This run uses the ASAP7 PDK with modified .lib files. The gates' delay, capacitance and power values were changed, so the results differ from those of the original ASAP7. The other PDK files (.lef, .gds, wire RC) are unchanged.

===== src/rtl/bcd_addsub_serial.sv =====
// Digit-serial packed-BCD modular adder/subtractor with valid/ready handshakes.
// One digit per clock, least-significant digit first; result held until consumed.
module bcd_addsub_serial #(
    parameter  int DIGITS = 4,
    localparam int CW     = $clog2(DIGITS) + 1
) (
    input  logic                  clk,
    input  logic                  rst_n,
    input  logic                  in_valid,
    output logic                  in_ready,
    input  logic                  s,
    input  logic [4*DIGITS-1:0]   x,
    input  logic [4*DIGITS-1:0]   y,
    output logic                  out_valid,
    input  logic                  out_ready,
    output logic [4*DIGITS-1:0]   z,
    output logic                  cout,
    output logic                  err
);

    // Handshake rule: a transfer happens on a rising edge where valid and
    // ready are both high; valid holds its payload stable until that edge.
    typedef enum logic [1:0] {IDLE, RUN, DONE} state_t;

    state_t              state_q;
    logic [CW-1:0]       cnt_q;
    logic [4*DIGITS-1:0] x_q, y_q;
    logic                s_q;
    logic                c_q, c_d;
    logic                err_pend_q;
    logic [4*DIGITS-1:0] zs_q, zs_d;
    logic [4*DIGITS-1:0] z_q;
    logic                cout_q;
    logic                err_q;
    logic                in_ready_q;
    logic                out_valid_q;

    logic [CW+1:0]       base;
    logic [3:0]          xd, yd, dig;
    logic [4:0]          sum_t, dif_t, adj_t;
    logic                bad_digit;
    logic                last;

    assign base = {cnt_q, 2'b00};
    assign xd   = x_q[base +: 4];
    assign yd   = y_q[base +: 4];
    assign last = (cnt_q == CW'(DIGITS - 1));

    always_comb begin
        sum_t = {1'b0, xd} + {1'b0, yd} + {4'b0000, c_q};
        dif_t = {1'b0, xd} - {1'b0, yd} - {4'b0000, c_q};
        adj_t = 5'd0;
        dig   = 4'd0;
        c_d   = 1'b0;
        if (!s_q) begin
            if (sum_t > 5'd9) begin
                adj_t = sum_t - 5'd10;
                dig   = adj_t[3:0];
                c_d   = 1'b1;
            end else begin
                dig   = sum_t[3:0];
            end
        end else begin
            // dif_t spans -16..15, so bit 4 is the sign of the digit difference
            if (dif_t[4]) begin
                adj_t = dif_t + 5'd10;
                dig   = adj_t[3:0];
                c_d   = 1'b1;
            end else begin
                dig   = dif_t[3:0];
            end
        end
    end

    always_comb begin
        zs_d = zs_q;
        zs_d[base +: 4] = dig;
    end

    always_comb begin
        bad_digit = 1'b0;
        for (int i = 0; i < DIGITS; i++) begin
            if (x[4*i +: 4] > 4'd9 || y[4*i +: 4] > 4'd9) bad_digit = 1'b1;
        end
    end

    always_ff @(posedge clk or negedge rst_n) begin
        if (!rst_n) begin
            state_q     <= IDLE;
            cnt_q       <= '0;
            x_q         <= '0;
            y_q         <= '0;
            s_q         <= 1'b0;
            c_q         <= 1'b0;
            err_pend_q  <= 1'b0;
            zs_q        <= '0;
            z_q         <= '0;
            cout_q      <= 1'b0;
            err_q       <= 1'b0;
            in_ready_q  <= 1'b1;
            out_valid_q <= 1'b0;
        end else begin
            case (state_q)
                IDLE: begin
                    if (in_valid && in_ready_q) begin
                        x_q        <= x;
                        y_q        <= y;
                        s_q        <= s;
                        c_q        <= 1'b0;
                        cnt_q      <= '0;
                        err_pend_q <= bad_digit;
                        zs_q       <= '0;
                        in_ready_q <= 1'b0;
                        state_q    <= RUN;
                    end
                end
                RUN: begin
                    c_q  <= c_d;
                    zs_q <= zs_d;
                    if (last) begin
                        // Visible result registers change only here
                        z_q         <= err_pend_q ? '0 : zs_d;
                        cout_q      <= err_pend_q ? 1'b0 : c_d;
                        err_q       <= err_pend_q;
                        out_valid_q <= 1'b1;
                        state_q     <= DONE;
                    end else begin
                        cnt_q <= cnt_q + 1'b1;
                    end
                end
                DONE: begin
                    if (out_ready) begin
                        out_valid_q <= 1'b0;
                        in_ready_q  <= 1'b1;
                        state_q     <= IDLE;
                    end
                end
                default: begin
                    state_q     <= IDLE;
                    in_ready_q  <= 1'b1;
                    out_valid_q <= 1'b0;
                end
            endcase
        end
    end

    assign in_ready  = in_ready_q;
    assign out_valid = out_valid_q;
    assign z         = z_q;
    assign cout      = cout_q;
    assign err       = err_q;

endmodule


===== config.mk =====
export PLATFORM = asap7
export DESIGN_NAME = bcd_addsub_serial
export DESIGN_NICKNAME = d
export VERILOG_FILES = /design/src/rtl/bcd_addsub_serial.sv
export SDC_FILE = /design/constraint.sdc
export NUM_CORES = 1
export LEC_CHECK = 0
export ABC_AREA = 1
export BC_NLDM_LIB_FILES = /design/modified/asap7sc7p5t_AO_RVT_FF_nldm_211120.lib /design/modified/asap7sc7p5t_INVBUF_RVT_FF_nldm_220122.lib /design/modified/asap7sc7p5t_OA_RVT_FF_nldm_211120.lib /design/modified/asap7sc7p5t_SIMPLE_RVT_FF_nldm_211120.lib /design/modified/asap7sc7p5t_SEQ_RVT_FF_nldm_220123.lib
export BUFFER_PORTS_ARGS = -buffer_cell BUFx3_ASAP7_75t_R
export CORE_ASPECT_RATIO = 0.7
export CORE_MARGIN = 2
export CORE_UTILIZATION = 59
export CORNER = BC
export DETAILED_ROUTE_END_ITERATION = 6
export PLACE_DENSITY = 0.8
export SYNTH_ARGS = -nofsm -noshare
export SYNTH_HDL_FRONTEND = slang
export SYNTH_SLANG_ARGS = --single-unit

===== constraint.sdc =====
# times in ps, capacitances in fF
create_clock -name clk -period 795 [get_ports clk]
set_input_delay 79.5 -clock clk [delete_from_list [all_inputs] [get_ports clk]]
set_output_delay 79.5 -clock clk [all_outputs]
set_load 1 [all_outputs]

===== asap7_excerpts/config.mk =====
# From asap7/config.mk (excerpt)
# The design's config.mk overrides what is set with ?=.
export DONT_USE_CELLS          = *x1p*_ASAP7* *xp*_ASAP7*
export DONT_USE_CELLS          += SDF* ICG*
export IO_PLACER_H             ?= M4
export IO_PLACER_V             ?= M5
export MIN_ROUTING_LAYER       ?= M2
export MIN_CLK_ROUTING_LAYER   ?= M4
export MAX_ROUTING_LAYER       ?= M7

===== asap7_excerpts/tech.lef =====
# From asap7/lef/asap7_tech_1x_201209.lef (excerpt)
LAYER M2
  TYPE ROUTING ;
  DIRECTION HORIZONTAL ;
  WIDTH 0.018 ;
  PITCH 0.045 0.036 ;
END M2
LAYER M3
  TYPE ROUTING ;
  DIRECTION VERTICAL ;
  PITCH 0.036 ;
  WIDTH 0.018 ;
END M3
LAYER M4
  TYPE ROUTING ;
  DIRECTION HORIZONTAL ;
  PITCH 0.048 ;
  WIDTH 0.024 ;
END M4
LAYER M5
  TYPE ROUTING ;
  DIRECTION VERTICAL ;
  PITCH 0.048 ;
  WIDTH 0.024 ;
END M5
LAYER M6
  TYPE ROUTING ;
  DIRECTION HORIZONTAL ;
  PITCH 0.064 ;
  WIDTH 0.032 ;
END M6
LAYER M7
  TYPE ROUTING ;
  DIRECTION VERTICAL ;
  PITCH 0.064 ;
  WIDTH 0.032 ;
  TYPE ROUTING ;
  DIRECTION VERTICAL ;
END M7
# From asap7/lef/asap7sc7p5t_28_R_1x_220121a.lef (excerpt)
SITE asap7sc7p5t
  CLASS CORE ;
  SIZE 0.054 BY 0.270 ;
END asap7sc7p5t

===== asap7_excerpts/setRC.tcl =====
# From asap7/setRC.tcl (excerpt)
# Resistance in kohm and capacitance in fF, per um of wire. Final timing uses extracted values instead.
set_layer_rc -layer M2 -resistance 4.62311E-02 -capacitance 1.84542E-01
set_layer_rc -layer M3 -resistance 3.63251E-02 -capacitance 1.53955E-01
set_layer_rc -layer M4 -resistance 2.03083E-02 -capacitance 1.89434E-01
set_layer_rc -layer M5 -resistance 1.93005E-02 -capacitance 1.71593E-01
set_layer_rc -layer M6 -resistance 1.18619E-02 -capacitance 1.76146E-01
set_layer_rc -layer M7 -resistance 1.25311E-02 -capacitance 1.47030E-01
set_wire_rc -signal -resistance 3.23151E-02 -capacitance 1.73323E-01
set_wire_rc -clock -resistance 5.13971E-02 -capacitance 1.44549E-01

===== asap7_excerpts/modified/cells.lib =====
/* Modified .lib (not the original ASAP7 values) */
/* An excerpt, not the whole library; the values are the modified ones that the flow read. It holds,
   for a selection of cell families, the type with the most total area after synthesis of the first
   run. Some cells of the worst setup path after synthesis of the first run are included. Delay
   tables are given for some arcs of that path, cut to the rows and columns near its slews and
   loads. Where several tables fit an arc's edges, the slowest sets its delay; tables that set no
   delay on this path are left out. Further tables are examples, with their first few index points
   only. All files have the units and conditions of the first. Other cells, attributes and tables
   are omitted. */
/* /design/modified/asap7sc7p5t_AO_RVT_FF_nldm_211120.lib (modified) */
library (asap7sc7p5t_AO_RVT_FF_nldm_211120) {
  delay_model : table_lookup;
  capacitive_load_unit (1,ff);
  leakage_power_unit : "1pW";
  time_unit : "1ps";
  voltage_unit : "1V";
  nom_voltage : 0.77;
  lu_table_template (delay_template_7x7_x1) {
    variable_1 : input_net_transition;
    variable_2 : total_output_net_capacitance;
  }
  power_lut_template (power_template_7x7_x1) {
    variable_1 : input_transition_time;
    variable_2 : total_output_net_capacitance;
  }
  cell (AO21x1_ASAP7_75t_R) {
    area : 0.08748;
    leakage_power () {
      value : 41.8277;
    }
    pin (Y) {
      direction : output;
      function : "(A1 * A2) + (B)";
      internal_power () {
        related_pin : "B";
        when : "(!A1 * !A2)";
        rise_power (power_template_7x7_x1) {
          index_1 ("5, 10");
          index_2 ("0.72, 1.44, 2.88");
          values ( \
            "0.0996504, 0.104338, 0.108404", \
            "0.0948656, 0.0987232, 0.102931" \
          );
        }
      }
    }
    pin (A1) {
      direction : input;
      capacitance : 0.564207;
    }
    pin (A2) {
      direction : input;
      capacitance : 0.577097;
    }
    pin (B) {
      direction : input;
      capacitance : 0.577361;
    }
  }
  cell (AOI22x1_ASAP7_75t_R) {
    area : 0.1458;
    pin (Y) {
      direction : output;
      function : "(!A1 * !B1) + (!A1 * !B2) + (!A2 * !B1) + (!A2 * !B2)";
      timing () {
        related_pin : "A1";
        timing_sense : negative_unate;
        timing_type : combinational;
        when : "(A2 * !B1 * B2)";
        cell_rise (delay_template_7x7_x1) {
          index_1 ("20, 40");
          index_2 ("2.88, 5.76");
          values ( \
            "19.9212, 27.5957", \
            "25.8126, 34.4281" \
          );
        }
      }
    }
    pin (A1) {
      direction : input;
      capacitance : 1.09101;
    }
    pin (A2) {
      direction : input;
      capacitance : 1.21481;
    }
    pin (B1) {
      direction : input;
      capacitance : 1.0039;
    }
    pin (B2) {
      direction : input;
      capacitance : 1.13619;
    }
  }
}
/* /design/modified/asap7sc7p5t_INVBUF_RVT_FF_nldm_220122.lib (modified) */
library (asap7sc7p5t_INVBUF_RVT_FF_nldm_211120) {
  lu_table_template (delay_template_7x7_x1) {
    variable_1 : input_net_transition;
    variable_2 : total_output_net_capacitance;
  }
  cell (BUFx2_ASAP7_75t_R) {
    area : 0.0729;
    leakage_power () {
      value : 66.9735;
    }
    pin (Y) {
      direction : output;
      function : "A";
    }
    pin (A) {
      direction : input;
      capacitance : 0.652057;
    }
  }
  cell (BUFx6f_ASAP7_75t_R) {
    area : 0.1458;
    pin (Y) {
      direction : output;
      function : "A";
      timing () {
        related_pin : "A";
        timing_sense : positive_unate;
        timing_type : combinational;
        cell_rise (delay_template_7x7_x1) {
          index_1 ("20, 40, 80");
          index_2 ("2.88, 5.76, 11.52, 23.04");
          values ( \
            "19.4188, 21.5901, 25.3044, 32.195", \
            "23.8298, 26.0619, 29.8693, 36.7575", \
            "29.5502, 31.9148, 35.8493, 42.7483" \
          );
        }
      }
    }
    pin (A) {
      direction : input;
      capacitance : 1.50647;
    }
  }
  cell (INVx1_ASAP7_75t_R) {
    area : 0.04374;
    leakage_power () {
      value : 25.1145;
    }
    pin (Y) {
      direction : output;
      function : "!A";
      timing () {
        related_pin : "A";
        timing_sense : negative_unate;
        timing_type : combinational;
        cell_rise (delay_template_7x7_x1) {
          index_1 ("10, 20, 40, 80, 160");
          index_2 ("1.44, 2.88, 5.76, 11.52");
          values ( \
            "9.29875, 13.3435, 21.3991, 37.3857", \
            "12.2479, 17.0388, 25.0986, 41.0344", \
            "16.3094, 22.7271, 32.4451, 48.6335", \
            "22.0376, 30.5927, 43.6755, 63.2751", \
            "30.0036, 41.4022, 59.2536, 85.4326" \
          );
        }
      }
    }
    pin (A) {
      direction : input;
      capacitance : 0.656367;
    }
  }
}
/* /design/modified/asap7sc7p5t_OA_RVT_FF_nldm_211120.lib (modified) */
library (asap7sc7p5t_OA_RVT_FF_nldm_211120) {
  lu_table_template (delay_template_7x7_x1) {
    variable_1 : input_net_transition;
    variable_2 : total_output_net_capacitance;
  }
  cell (OAI21x1_ASAP7_75t_R) {
    area : 0.11664;
    leakage_power () {
      value : 73.2597;
    }
    pin (Y) {
      direction : output;
      function : "(!A1 * !A2) + (!B)";
      timing () {
        related_pin : "B";
        timing_sense : negative_unate;
        timing_type : combinational;
        when : "(!A1 * A2)";
        cell_fall (delay_template_7x7_x1) {
          index_1 ("40, 80");
          index_2 ("2.88, 5.76, 11.52");
          values ( \
            "21.68, 30.0375, 43.4876", \
            "27.5635, 38.363, 55.8417" \
          );
        }
      }
    }
    pin (A1) {
      direction : input;
      capacitance : 1.26399;
    }
    pin (A2) {
      direction : input;
      capacitance : 1.1005;
    }
    pin (B) {
      direction : input;
      capacitance : 1.40647;
    }
  }
}
/* /design/modified/asap7sc7p5t_SIMPLE_RVT_FF_nldm_211120.lib (modified) */
library (asap7sc7p5t_SIMPLE_RVT_FF_nldm_250407) {
  lu_table_template (delay_template_7x7) {
    variable_1 : input_net_transition;
    variable_2 : total_output_net_capacitance;
  }
  power_lut_template (power_template_7x7) {
    variable_1 : input_transition_time;
    variable_2 : total_output_net_capacitance;
  }
  cell (AND3x1_ASAP7_75t_R) {
    area : 0.08748;
    cell_leakage_power : 49.6514;
    leakage_power () {
      value : 49.6514;
    }
    pin (Y) {
      direction : output;
      function : "(A * B * C)";
      timing () {
        related_pin : "A";
        timing_sense : positive_unate;
        timing_type : combinational;
        cell_rise (delay_template_7x7) {
          index_1 ("5, 10");
          index_2 ("0.72, 1.44");
          values ( \
            "32.3895, 37.6536", \
            "34.9717, 40.2065" \
          );
        }
      }
    }
    pin (A) {
      direction : input;
      capacitance : 0.685988;
    }
    pin (B) {
      direction : input;
      capacitance : 0.643069;
    }
    pin (C) {
      direction : input;
      capacitance : 0.677688;
    }
  }
  cell (FAx1_ASAP7_75t_R) {
    area : 0.20412;
    cell_leakage_power : 111.981;
    leakage_power () {
      value : 111.981;
    }
    pin (CON) {
      direction : output;
      function : "(!A * !B) + (!A * !CI) + (!B * !CI)";
    }
    pin (SN) {
      direction : output;
      function : "(A * B * !CI) + (A * !B * CI) + (!A * B * CI) + (!A * !B * !CI)";
      timing () {
        related_pin : "CI";
        timing_sense : non_unate;
        timing_type : combinational;
        cell_fall (delay_template_7x7) {
          index_1 ("80, 160");
          index_2 ("1.44, 2.88, 5.76");
          values ( \
            "106.46, 146.321, 218.768", \
            "131.673, 178.633, 261.114" \
          );
        }
      }
    }
    pin (A) {
      direction : input;
      capacitance : 1.71636;
    }
    pin (B) {
      direction : input;
      capacitance : 1.88326;
    }
    pin (CI) {
      direction : input;
      capacitance : 1.38708;
    }
  }
  cell (NAND2x1_ASAP7_75t_R) {
    area : 0.08748;
    cell_leakage_power : 37.9719;
    leakage_power () {
      value : 37.9719;
    }
    pin (Y) {
      direction : output;
      function : "(!A) + (!B)";
      timing () {
        related_pin : "A";
        timing_sense : negative_unate;
        timing_type : combinational;
        cell_rise (delay_template_7x7) {
          index_1 ("5, 10, 20");
          index_2 ("0.72, 1.44");
          values ( \
            "10.0814, 12.6844", \
            "12.2122, 14.8307", \
            "15.9826, 19.0982" \
          );
        }
      }
    }
    pin (A) {
      direction : input;
      capacitance : 1.03582;
    }
    pin (B) {
      direction : input;
      capacitance : 1.03733;
    }
  }
  cell (NOR2x1_ASAP7_75t_R) {
    area : 0.08748;
    cell_leakage_power : 33.4872;
    leakage_power () {
      value : 33.4872;
    }
    pin (Y) {
      direction : output;
      function : "(!A * !B)";
      timing () {
        related_pin : "A";
        timing_sense : negative_unate;
        timing_type : combinational;
        cell_fall (delay_template_7x7) {
          index_1 ("5, 10, 20, 40");
          index_2 ("1.44, 2.88");
          values ( \
            "15.5766, 21.706", \
            "18.2923, 24.4583", \
            "23.234, 30.0533", \
            "30.0245, 38.8869" \
          );
        }
      }
      internal_power () {
        related_pin : "B";
        rise_power (power_template_7x7) {
          index_1 ("5, 10");
          index_2 ("0.72, 1.44");
          values ( \
            "0.594433, 0.60817", \
            "0.579159, 0.590551" \
          );
        }
      }
    }
    pin (A) {
      direction : input;
      capacitance : 1.08944;
    }
    pin (B) {
      direction : input;
      capacitance : 1.10419;
    }
  }
  cell (OR2x2_ASAP7_75t_R) {
    area : 0.08748;
    cell_leakage_power : 63.0114;
    leakage_power () {
      value : 63.0114;
    }
    pin (Y) {
      direction : output;
      function : "(A) + (B)";
      timing () {
        related_pin : "A";
        timing_sense : positive_unate;
        timing_type : combinational;
        cell_rise (delay_template_7x7) {
          index_1 ("5, 10, 20");
          index_2 ("1.44, 2.88");
          values ( \
            "15.4264, 17.9701", \
            "17.112, 19.6491", \
            "20.2888, 22.8258" \
          );
        }
      }
    }
    pin (A) {
      direction : input;
      capacitance : 0.711908;
    }
    pin (B) {
      direction : input;
      capacitance : 0.709332;
    }
  }
  cell (TIEHIx1_ASAP7_75t_R) {
    area : 0.04374;
    cell_leakage_power : 0.518908;
    leakage_power () {
      value : 0.518908;
    }
    pin (H) {
      direction : output;
      function : "1";
    }
  }
  cell (XOR2x1_ASAP7_75t_R) {
    area : 0.17496;
    cell_leakage_power : 100.458;
    leakage_power () {
      value : 100.458;
    }
    pin (Y) {
      direction : output;
      function : "(A * !B) + (!A * B)";
      timing () {
        related_pin : "A";
        timing_sense : non_unate;
        timing_type : combinational;
        cell_rise (delay_template_7x7) {
          index_1 ("5, 10");
          index_2 ("0.72, 1.44, 2.88");
          values ( \
            "9.67868, 12.0278, 16.5735", \
            "11.0268, 13.3866, 17.9672" \
          );
        }
      }
    }
    pin (A) {
      direction : input;
      capacitance : 1.66644;
    }
    pin (B) {
      direction : input;
      capacitance : 1.66298;
    }
  }
}
/* /design/modified/asap7sc7p5t_SEQ_RVT_FF_nldm_220123.lib (modified) */
library (asap7sc7p5t_SEQ_RVT_FF_nldm_220123) {
  lu_table_template (delay_template_7x7) {
    variable_1 : input_net_transition;
    variable_2 : total_output_net_capacitance;
  }
  power_lut_template (passive_power_template_7x1) {
    variable_1 : input_transition_time;
  }
  cell (DFFASRHQNx1_ASAP7_75t_R) {
    area : 0.37908;
    leakage_power () {
      value : 158.257;
    }
    pin (QN) {
      direction : output;
      function : "IQN";
      timing () {
        related_pin : "CLK";
        timing_sense : non_unate;
        timing_type : rising_edge;
        cell_rise (delay_template_7x7) {
          index_1 ("5, 10");
          index_2 ("1.44, 2.88, 5.76");
          values ( \
            "70.4279, 80.5714, 97.4111", \
            "73.0817, 83.2301, 100.066" \
          );
        }
      }
    }
    pin (CLK) {
      direction : input;
      capacitance : 0.493089;
      internal_power () {
        when : "(!D * !RESETN * !SETN * !QN)";
        rise_power (passive_power_template_7x1) {
          index_1 ("5, 10");
          values ( \
            "0.34119, 0.336253" \
          );
        }
      }
    }
    pin (D) {
      direction : input;
      capacitance : 0.61096;
    }
    pin (RESETN) {
      direction : input;
      capacitance : 0.786851;
    }
    pin (SETN) {
      direction : input;
      capacitance : 1.14117;
    }
    ff (IQN,IQNN) {
      clear : "!SETN";
      clocked_on : "CLK";
      next_state : "!D";
      preset : "!RESETN";
    }
  }
}

(results with the modified .lib)
# Word level (Yosys, flattened, before mapping)
# Index checks and enable logic that the tools add are counted.
# totals
output_inout_bits,20
regBits,76
# op_classes
n_mux,29
order_cmp,9
shift,4
n_addsub,8
n_reduce_logical,14
bitwise_logic,2
eq_ne,7
# op_table
cell,count
$gt 4x4->1 const B,8
$mux 16,2
$pmux 16 s2,1
$shiftx 16x6->4,2
$bwmux 16,1
$shift 4x7->16 const A,1
$shiftx 4x7->16,1
$mux 1,12
$mux 4,3
$reduce_and 3->1,4
$ne 2x2->1 const B,4
$neg 5->7,1
$mux 2,3
$mux 3,2
$pmux 1 s3,2
$pmux 2 s3,1
$pmux 3 s2,1
$reduce_and 2->1,3
$add 4x4->5,1
$add 5x1->5,1
$gt 5x4->1 const B,1
$sub 4x4->5,1
$sub 5x1->5,1
$add 4x4->4 const B,1
other kinds (11),15

# Logic depth before layout (Yosys ltp)
# Gate-level depths: netlist of the first run.
# depth
word_depth,9
mapped_depth,18

# Least setup slack after synthesis of the first run
# OpenSTA, ideal clock, no wires.
# synth_path
kind,reg-to-reg
from,register cnt_q[0]
to,register zs_q[2]
t_required_ps,767.4
path_slack_ps,215.7
path_stages_with_launch,16
t_arrival_ps,551.7
n_path_buf,2
cell_sequence,DFFASRHQNx1 > BUFx6f > BUFx12f > NOR2x1 > INVx1 > OAI22x1 > OA21x2 > FAx1 > FAx1 > INVx1 > OAI21x1 > AOI21x1 > OAI21x1 > AOI22x1 > AOI21x1 > OAI21x1
# synth_between
elab_chain_len,9
word_cells_on_any_way,17
cone_classes,add/sub (7); order compare (1); shift (4); mux (5)
# synth_lines
element,line_no,rtl
"start, declared",26,logic [CW-1:0] cnt_q;
"start signal, assigned",128,cnt_q <= cnt_q + 1'b1;
$shiftx 16x6->4 (on tied branches),"45, 46",
$add 4x4->5 or $sub 4x4->5 (tied branches),"50, 51",
$add 5x1->5 or $sub 5x1->5 (tied branches),"50, 51",
"$sub 4x4->4, or another cell as far along",57,adj_t = sum_t - 5'd10;
$mux 4 (on tied branches),"56, 65",
$mux 4,55,if (!s_q) begin
$shiftx 4x7->16,77,zs_d[base +: 4] = dig;
$bwmux 16 (*),77,
$pmux 16 s2 (*),103,case (state_q)
"end signal, assigned",119,zs_q <= zs_d;
"end, declared",31,"logic [4*DIGITS-1:0] zs_q, zs_d;"
# Mark *: on every way between the ends. The rest lies on a longest branch, timed or not.
# A chain may end at the register's enable or synchronous reset.

# Worst setup path in the final report of the first run
# layout_path
from,register cnt_q[0]
to,register zs_q[14]
# The elaborated chain is that of the path after synthesis.

# Cells and area after synthesis of the first run, for the excerpt's cell types
# synth_cells_by_type
cell,count,area_um2
DFFASRHQNx1,76,28.810
AO21x1,62,5.424
NOR2x1,58,5.074
OAI21x1,35,4.082
INVx1,62,2.712
OR2x2,25,2.187
NAND2x1,23,2.012
BUFx2,14,1.021
FAx1,5,1.021
AOI22x1,3,0.437
BUFx6f,2,0.292
XOR2x1,1,0.175
AND3x1,1,0.087
TIEHIx1,1,0.044
other types (16),94,10.818
total,462,64.196

# Cell delays on the worst setup path before layout of the first run
# OpenSTA, ideal clock, no wires.
# synth_launch
kind,reg-to-reg
launch_clk_at_ps,0.0
# synth_arcs
cell,pins,edges,input_slew_ps,output_load_fF,arc_delay_ps,t_out_ps
DFFASRHQNx1,CLK to QN,rise to rise,0.0,2.20,73.1,73.1
BUFx6f,A to Y,rise to rise,40.4,10.54,29.3,102.4
BUFx12f,A to Y,rise to rise,18.8,10.86,21.8,124.2
NOR2x1,A to Y,rise to fall,13.1,2.80,25.8,150.0
INVx1,A to Y,fall to rise,33.7,4.19,25.1,175.1
OAI22x1,A1 to Y,rise to fall,33.7,0.63,14.4,189.5
OA21x2,A1 to Y,fall to fall,16.8,2.54,24.0,213.5
FAx1,B to CON,fall to rise,12.3,2.43,50.5,264.0
FAx1,CI to SN,rise to fall,85.5,2.91,149.3,413.3
INVx1,A to Y,fall to rise,117.0,2.52,33.1,446.4
OAI21x1,B to Y,rise to fall,41.3,3.17,22.7,469.1
AOI21x1,A2 to Y,fall to rise,29.0,3.40,20.6,489.8
OAI21x1,A2 to Y,rise to fall,28.8,1.08,11.3,501.1
AOI22x1,A1 to Y,fall to rise,26.9,3.96,24.9,526.1
AOI21x1,A2 to Y,rise to fall,34.9,2.20,14.2,540.3
OAI21x1,A2 to Y,fall to rise,19.4,0.61,11.4,551.7
# synth_capture
t_arrival_ps,551.7
t_required_ps,767.4
path_slack_ps,215.7

(results with the modified .lib)
==> flow_metrics.tcl, run 1 <==
set metrics [dict create \
    die_h_um 12.7 \
    seq_area_sq_um 28.8 \
    fill_cells 532 \
    maxSlewHeadroom 0.371 \
    ys_seq_area_frac 0.449 \
    core_sq_um 104 \
    irDropWorstVdd_uv 1950 \
    synthCells 462 \
    gr-usage-all-layers 0.0768 \
    critPathMaxFanout 11 \
    period_needed_ps 669 \
    ctsHoldBuffers 0 \
    dpl.hpwl_um 981 \
    worst_hold_slack_ps -0.185 \
    gp_congestion 0.573 \
    cts_resized 0 \
    synth_cell_types 30 \
    htreeDepth 3 \
    wire_per_inst_um 1.96 \
    start_kind "flop" \
    drcViolationCount 0 \
    clockRootBuffer "BUFx4" \
    numPortBuffers 56 \
    status "complete, but fails checks" \
    r2r_cells 13 \
    clock_path_buffers 2 \
    crit_end "zs_q[14]$_DFFE_PN0P_" \
    synth.cell_area_sq_um 64.2 \
    fin_setup_tns_ps 0 \
    cts_sinks 76 \
    grt.overflow.total 0 \
    multiInputGateArea_sq_um 30.2 \
    critPathRequiredTime_ps 834 \
    drv_slew 0 \
    grt_first_pass_wirelength_mm 2.09 \
    synth.area.top_cells "DFFASRHQNx1, AO21x1, NOR2x1" \
    hp-class "in -> async" \
    via_per_inst 6.87 \
    violations "hold timing" \
    clk_pin_slew_ps 24 \
    timing.rr.start "cnt_q[0]$_DFFE_PN0P_" \
    numCtsBuffers 9 \
    power.leakage_nw 31.8 \
    criticalPathCategory "reg -> reg" \
    hold_viol_final 1 \
    setup_viol 0 \
    die_x_um 16.5 \
    fin_crit_sh 0.842 \
    synth_top_area_cell "DFFASRHQNx1" \
    std_cell_rows 31 \
    ys_ff_latch 76 \
    wl_m4_um 171 \
    worst_slew_pin_slew_ps 201 \
    maxCapViolCount 0 \
    rsz0062_at_grt "false" \
    detail_route.first_pass.iterations 3 \
    grt_max_degree 47 \
    critPathArrivalTime_ps 708 \
    critPathLaunch "cnt_q[0]$_DFFE_PN0P_" \
    r2r_end "zs_q[14]$_DFFE_PN0P_" \
    layout-area-overhead-vs-synth_pct 18.4 \
    synth_ff_type "DFFASRHQNx1" \
    timing.fmax_mhz 1490 \
    m2_length_um 488 \
    drtIter0Drc 116 \
    dieArea_sq_um 210 \
    antennaDiodeCount 0 \
    grt_pass1_vias 4139 \
    m3_wirelength_um 582 \
    synthArstFlopShare 1.00 \
    drive_gt1_frac 0.233 \
    synth_top_area_frac 0.449 \
    initial_utilization 0.620 \
    ant_nets 0 \
    vias 4496 \
    io_pins 57 \
    cts_tree "done" \
    regToRegSetupSlack_ps 126 \
    power_density_mw_per_mm2 4440 \
    synth_warnings 1 \
    synth.avg_cell_area_sq_um 0.139 \
    layout.nets 629 \
    finClkSkew_ps 4.48 \
    cts_setup_buffers 0 \
    clkLatencyLatePin_ps 63 \
    end_kind "flop" \
    wl_mm 1.28 \
]
## cells in the final DEF (no fill, tap or decap), drive strengths merged
cell type / n
TIEHI: 76
XOR2: 2
MAJ: 1
AO22: 4
AND3: 1
INV: 73
DFFASRHQN: 76
AOI21: 38
OA21: 14
FA: 5
NOR2: 59
AOI22: 3
OR2: 25
OAI21: 35
AO32: 4
NAND2: 30
OA22: 2
AO21: 62
OR5: 1
OAI22: 6
BUF: 75
## metal layers
metal,part of all wire,vias to the layer above,track usage
M4,0.13,41,0.0349
M1,-,1653,-
M3,0.45,338,0.139
M2,0.38,2464,0.183
M7,0,-,0
M5,0.032,0,0.0209
M6,0,0,0
## final cells by class
cell class / instances / area share
well taps: 62 / 0.0238
inverters: 73 / 0.0445
clock buffers: 16 / 0.0447
multi-input cells: 292 / 0.397
tie cells: 76 / 0.0437
repair buffers: 59 / 0.0679
flip-flops and latches: 76 / 0.379
## metrics by stage
| step | cells | power, mW | util | worst slack [ps] | cell area, sq um |
|---|---|---|---|---|---|
| 5_1_grt | 654 | 0.344 | 0.735 | 101 | 76.0 |
| 3_5_place_dp | 638 | 0.127 | 0.702 | 131 | 72.6 |
| 3_3_place_gp | 638 | 0.127 | 0.702 | 147 | 72.6 |
| 4_1_cts | 654 | 0.338 | 0.735 | 128 | 76.0 |
| 6_report | 654 | 0.338 | 0.735 | 126 | 76.0 |
| 2_1_floorplan | 537 | 0.116 | - | 216 | 67.5 |
## cells in the mapped netlist (2+ instances only)
library cell and instances:
FAx1 5, OAI21x1 35, BUFx2 14, AO21x1 62, NAND2x2 7, OA22x2 2, OR2x2 25, NOR2x1 58
INVx3 2, AO22x1 4, OAI22x1 6, AO32x1 4, OA21x2 14, AOI21x1 38, INVx1 62, NAND2x1 23
DFFASRHQNx1 76, BUFx3 2, INVx2 9, AOI22x1 3, BUFx6f 2
## power by group
part / switching, mW / total [mW] / internal (mW)
Combinational: 0.00845 / 0.0157 / 0.00726
Clock: 0.0562 / 0.214 / 0.158
Sequential: 0 / 0.108 / 0.108
## cells by family (layout without fill, tap and decap cells)
family,Yosys count,after routing,share of synthesized area
AO/OA/AOI/OAI,168,168,0.280
AND/OR/NAND/NOR,116,116,0.166
buffers and inverters,93,148,0.0818
flip-flops,76,76,0.449
adder cells (fa/ha/maj),6,6,0.0179
XOR/XNOR,2,2,0.00522
other,1,76,0.000681
## critical path: stages, from the launching register on
cell and delay, ps:
DFFASRHQNx1 133, NOR2x1 64, INVx1 38, OAI22x1 17
OA21x2 25, FAx1 55, FAx1 157, INVx1 36
OAI21x1 24, AOI21x1 22, OAI21x1 12, AOI22x1 28
AOI21x1 15, OAI21x1 14
## worst min path at each step
stage                                       end  cells after the start  slack, ps             startpoint
after floorplan            in_ready$_DFFE_PN1P_                      0         35                  rst_n
after global placement    out_valid$_DFFE_PN0P_                      1         63  out_valid$_DFFE_PN0P_
after detailed placement  out_valid$_DFFE_PN0P_                      1         64  out_valid$_DFFE_PN0P_
after CTS                    x_q[9]$_DFFE_PN0P_                      1          3                  rst_n
after global routing        x_q[10]$_DFFE_PN0P_                      1        0.9                  rst_n
final                       x_q[10]$_DFFE_PN0P_                      1       -0.2                  rst_n
## sequential cells by signal, summed over array words and instances, names as in the netlist
name        count
c_q             1
cnt_q           3
cout            1
err             1
err_pend_q      1
in_ready        1
out_valid       1
s_q             1
state_q         2
x_q            16
y_q            16
z              16
zs_q           16
No activity file was read; power rests on OpenSTA's default activity.
==> inputs of run 2 (changes only) <==
--- a/config.mk
+++ b/config.mk
@@ -10,10 +10,10 @@
 export BUFFER_PORTS_ARGS = -buffer_cell BUFx3_ASAP7_75t_R
 export CORE_ASPECT_RATIO = 0.7
 export CORE_MARGIN = 2
-export CORE_UTILIZATION = 59
+export CORE_UTILIZATION = 53
 export CORNER = BC
 export DETAILED_ROUTE_END_ITERATION = 6
-export PLACE_DENSITY = 0.8
+export PLACE_DENSITY = 0.76
 export SYNTH_ARGS = -nofsm -noshare
 export SYNTH_HDL_FRONTEND = slang
 export SYNTH_SLANG_ARGS = --single-unit
==> constraint.sdc (replaced) <==
# times in ps, capacitances in fF
create_clock -name clk -period 610 [get_ports clk]
set_input_delay 61 -clock clk [delete_from_list [all_inputs] [get_ports clk]]
set_output_delay 61 -clock clk [all_outputs]
set_load 1 [all_outputs]
(results with the modified .lib)
==> flow_metrics.tcl, run 2 (synthesized netlist as in run 1, its figures left out) <==
set metrics [dict create \
    status "complete, no violations" \
    irDropWorstVdd_uv 1710 \
    dieArea_sq_um 227 \
    drcViolationCount 0 \
    p_seq_frac 0.434 \
    timing.fmax_mhz 1690 \
    grt_max_degree 77 \
    rsz0062_at_grt "true" \
    drtIter0Drc 162 \
    clkLatencyLatePin_ps 63 \
    finClkSkew_ps 4.72 \
    critPathRequiredTime_ps 649 \
    power.leakage_nw 32.0 \
    hp-class "in -> async" \
    grt_first_pass_wirelength_mm 2.15 \
    initial_utilization 0.551 \
    die_h_um 13.2 \
    fin_setup_tns_ps 0 \
    pre_cts_ws_ps 7.70 \
    clk_pin_slew_ps 24 \
    wl_mm 1.31 \
    die_x_um 17.2 \
    final_area_sq_um 77.2 \
    worst_slew_pin_slew_ps 241 \
    criticalPathCategory "reg -> reg" \
    layout_setup_ws_ps 19.0 \
    maxSlewHeadroom 0.247 \
    drive_gt1_frac 0.274 \
    clockRootBuffer "BUFx4" \
    maxCapViolCount 0 \
    dpl.hpwl_um 998 \
    htreeDepth 3 \
    internal_power_mw 0.241 \
    p_sw_mw 0.0831 \
    antennaDiodeCount 0 \
    vias 4569 \
    ant_nets 0 \
    gp_congestion 0.585 \
    cts_sinks 76 \
    detail_route.first_pass.iterations 3 \
    setup_viol 0 \
    power.share.combinational 0.080 \
    p_clk_frac 0.486 \
    clock_path_buffers 2 \
    layout-area-overhead-vs-synth_pct 20.2 \
    numCtsBuffers 9 \
    fin_crit_sh 0.969 \
    hold_viol_final 0 \
    gr-usage-all-layers 0.0711 \
    wire_per_inst_um 1.89 \
    core_sq_um 116 \
    cts_tree "done" \
    cts_resized 0 \
    grt.overflow.total 0 \
    end_kind "flop" \
    via_per_inst 6.61 \
    critPathMaxFanout 19 \
    grt_pass1_vias 4146 \
    drv_slew 0 \
    power_density_mw_per_mm2 4200 \
    critPathArrivalTime_ps 630 \
    final_cell_mix "DFFASRHQNx1, TIEHIx1, INVx1, AO21x1, BUFx3" \
    start_kind "flop" \
    period_needed_ps 591 \
    numPortBuffers 56 \
    layout.nets 663 \
    sw_frac_of_total 0.257 \
    io_pins 57 \
    dp.cells 643 \
    std_cell_rows 33 \
    dpl_cell_area_sq_um 72.9 \
    fin_cells 691 \
]
==> run 2: timing repair <==
| action | 4_1_cts | 5_1_grt |
|---|---|---|
| hold buffers | 16 | 16 |
| endpoints found under the hold margin | 16 | 16 |
| setup endpoints to repair | 0 | 16 |
| setup buffers | 0 | 1 |
==> run 2: per-stage QoR <==
step	power [mW]	util	hold WS (ps)
after floorplan	0.151	-	16.1
after global placement	0.165	0.626	63.1
after detailed placement	0.165	0.626	63.7
after CTS	0.321	0.652	0.0882
after global routing	0.333	0.663	0.840
final	0.324	0.663	0.203
==> run 2: critical path, cell delays in order (launching register included) <==
cell,delay [ps]
DFFASRHQNx1,87
BUFx6f,34
INVx1,17
NAND2x1,33
OAI22x1,17
OA21x2,26
FAx1,56
FAx1,140
INVx1,35
OAI21x1,24
AOI21x1,22
OAI21x1,13
AOI22x1,30
AOI21x1,16
OAI21x1,14
==> run 2: metal layers <==
layer / wire, um / vias to the layer above / GRT usage
M2: 529 / 2470 / 0.183
M5: 39 / 0 / 0.0166
M4: 175 / 36 / 0.0303
M7: 0 / - / 0
M3: 562 / 344 / 0.121
M1: - / 1719 / -
M6: 0 / 0 / 0
==> run 2: cell type report <==
type	instances	area, sq um
clock buffers	11	1.50
well taps	66	1.92
repair buffers	93	7.73
fillers	607	39.3
inverters	73	3.38
tie cells	76	3.32
multi-input cells	292	30.2
flip-flops and latches	76	28.8
clock inverters	4	0.335
==> run 2: final timing paths <==
path                            slack [ps]                     to  depth (start not counted)             startpoint
worst min-delay path                   0.2      z[15]$_DFFE_PN0P_                          1                  rst_n
worst max-delay path                    19   zs_q[14]$_DFFE_PN0P_                         14   cnt_q[0]$_DFFE_PN0P_
worst min register to register          64  out_valid$_DFFE_PN0P_                          1  out_valid$_DFFE_PN0P_
min in group clk                         3     y_q[2]$_DFFE_PN0P_                          2                   y[2]
worst max register to register          19   zs_q[14]$_DFFE_PN0P_                         14   cnt_q[0]$_DFFE_PN0P_
max in group asynchronous              463   in_ready$_DFFE_PN1P_                          1                  rst_n
==> run 2: power groups by stage <==
stage	Clock, mW	Combinational [mW]	Sequential [mW]
after detailed placement	0	0.0200	0.145
after global routing	0.165	0.0274	0.141
after CTS	0.158	0.0229	0.141
final	0.157	0.0259	0.141
after floorplan	0	0.00621	0.145
after global placement	0	0.0199	0.145
==> inputs of run 3 (changes only) <==
--- a/config.mk
+++ b/config.mk
@@ -10,10 +10,10 @@
 export BUFFER_PORTS_ARGS = -buffer_cell BUFx3_ASAP7_75t_R
 export CORE_ASPECT_RATIO = 0.7
 export CORE_MARGIN = 2
-export CORE_UTILIZATION = 53
+export CORE_UTILIZATION = 59
 export CORNER = BC
 export DETAILED_ROUTE_END_ITERATION = 6
-export PLACE_DENSITY = 0.76
+export PLACE_DENSITY = 0.8
 export SYNTH_ARGS = -nofsm -noshare
 export SYNTH_HDL_FRONTEND = slang
 export SYNTH_SLANG_ARGS = --single-unit
==> constraint.sdc (replaced) <==
# times in ps, capacitances in fF
create_clock -name clk -period 580 [get_ports clk]
set_input_delay 58 -clock clk [delete_from_list [all_inputs] [get_ports clk]]
set_output_delay 58 -clock clk [all_outputs]
set_load 1 [all_outputs]
(results with the modified .lib)
==> flow_metrics.tcl, run 3 (synthesized netlist as in run 1, its figures left out) <==
set metrics [dict create \
    cts_tree "done" \
    p_sw_mw 0.0868 \
    power_density_mw_per_mm2 4700 \
    layout-area-overhead-vs-synth_pct 21.9 \
    finClkSkew_ps 4.35 \
    internal_power_mw 0.281 \
    fill_cells 519 \
    hp-class "in -> reg" \
    numPortBuffers 56 \
    p_seq_frac 0.402 \
    cts_sinks 76 \
    critPathMaxFanout 9 \
    critPathRequiredTime_ps 618 \
    final_cell_mix "DFFASRHQNx1, TIEHIx1, BUFx3, INVx1, AO21x1" \
    grt.overflow.total 0 \
    detail_route.first_pass.iterations 3 \
    timing.fmax_mhz 1780 \
    antennaDiodeCount 0 \
    wire_per_inst_um 1.89 \
    via_per_inst 6.74 \
    numCtsBuffers 9 \
    drv_slew 0 \
    end_kind "flop" \
    gr-usage-all-layers 0.0787 \
    drtIter0Drc 138 \
    sw_frac_of_total 0.236 \
    fin_cells 697 \
    clk_pin_slew_ps 24 \
    std_cell_rows 31 \
    wl_mm 1.32 \
    die_x_um 16.5 \
    ant_nets 0 \
    die_h_um 12.7 \
    worst_slew_pin_slew_ps 217 \
    layout.nets 672 \
    htreeDepth 3 \
    grt_first_pass_wirelength_mm 2.15 \
    fin_setup_tns_ps 0 \
    initial_utilization 0.620 \
    critPathArrivalTime_ps 598 \
    clock_path_buffers 2 \
    fin_crit_sh 0.966 \
    gp_congestion 0.593 \
    io_pins 57 \
    power.share.combinational 0.078 \
    maxSlewHeadroom 0.322 \
    drcViolationCount 0 \
    start_kind "flop" \
    hold_viol_final 0 \
    maxCapViolCount 0 \
    criticalPathCategory "reg -> reg" \
    period_needed_ps 560 \
    clkLatencyLatePin_ps 63 \
    rsz0062_at_grt "false" \
    dieArea_sq_um 210 \
    core_sq_um 104 \
    dpl.hpwl_um 1000 \
    vias 4695 \
    power.leakage_nw 33.0 \
    irDropWorstVdd_uv 1760 \
    clockRootBuffer "BUFx4" \
    setup_viol 0 \
    dp.cells 642 \
    grt_max_degree 48 \
    status "complete, no violations" \
    grt_pass1_vias 4284 \
    p_clk_frac 0.521 \
    drive_gt1_frac 0.285 \
]
==> run 3: path summary, 6_finish.rpt <==
check                                      start  slack (ps)                     end  cells past startpoint
setup / recovery            cnt_q[1]$_DFFE_PN0P_          20       z[10]$_DFFE_PN0P_                     16
hold / removal                         out_ready           9  state_q[1]$_DFFE_PN0P_                      3
setup reg to reg            cnt_q[1]$_DFFE_PN0P_          20       z[10]$_DFFE_PN0P_                     16
hold reg to reg            out_valid$_DFFE_PN0P_          65   out_valid$_DFFE_PN0P_                      1
max in group asynchronous                  rst_n         452    zs_q[14]$_DFFE_PN0P_                      4
min in group asynchronous                  rst_n          14      x_q[7]$_DFFE_PN0P_                      3
==> run 3: cell type report <==
cell class / instances / area (sq um) / share of cell area
tie: 76 / 3.32 / 0.0425
timing repair buffer: 102 / 8.57 / 0.110
multi-input combinational: 292 / 30.2 / 0.385
clock inverter: 2 / 0.204 / 0.00261
sequential: 76 / 28.8 / 0.368
tap: 62 / 1.81 / 0.0231
inverter: 73 / 3.38 / 0.0432
clock buffer: 14 / 2.00 / 0.0255
==> run 3: critical path, cell delays in order, from the launching register on <==
cell and delay, ps:
DFFASRHQNx1 80, BUFx6f 30, NOR2x1 29, INVx1 27
OAI22x1 14, OA21x2 27, FAx1 49, MAJx2 60
AO21x1 20, NAND2x1 13, FAx1 71, INVx1 22
AOI21x1 21, OAI21x1 12, AOI22x1 26, AOI21x1 17
OAI21x1 14
==> run 3: routing by layer <==
layer	wire length, um	global-route usage	vias to the layer above	share of wire
M7	0	0	-	0
M6	0	0	0	0
M5	39	0.0188	0	0.030
M4	173	0.0315	43	0.13
M3	590	0.142	367	0.45
M2	516	0.195	2547	0.39
M1	-	-	1738	-
==> run 3: stage by stage <==
step / setup slack [ps] / util / instance area (sq um) / total power [mW] / hold WS (ps)
after floorplan: 0.735 / - / 67.5 / 0.159 / 13.1
after global placement: 26.0 / 0.707 / 73.2 / 0.174 / 56.4
after detailed placement: 15.6 / 0.707 / 73.2 / 0.174 / 56.9
after CTS: 11.3 / 0.753 / 78.0 / 0.368 / 7.14
after global routing: 1.36 / 0.756 / 78.3 / 0.376 / 5.94
final: 19.8 / 0.756 / 78.3 / 0.368 / 8.54
==> run 3: what timing repair did <==
action / CTS / global route
hold buffers: 36 / 0
resized for setup: 0 / 0
setup endpoints to repair: 0 / 24
hold endpoints to repair: 62 / 0
setup buffers: 0 / 3
==> run 3: power groups by stage <==
stage	Clock [mW]	Combinational (mW)	Sequential, mW
finish	0.191	0.0286	0.148
global route	0.198	0.0298	0.148
CTS	0.192	0.0282	0.148
detailed placement	0	0.0213	0.153
global placement	0	0.0211	0.153
floorplan	0	0.00653	0.152
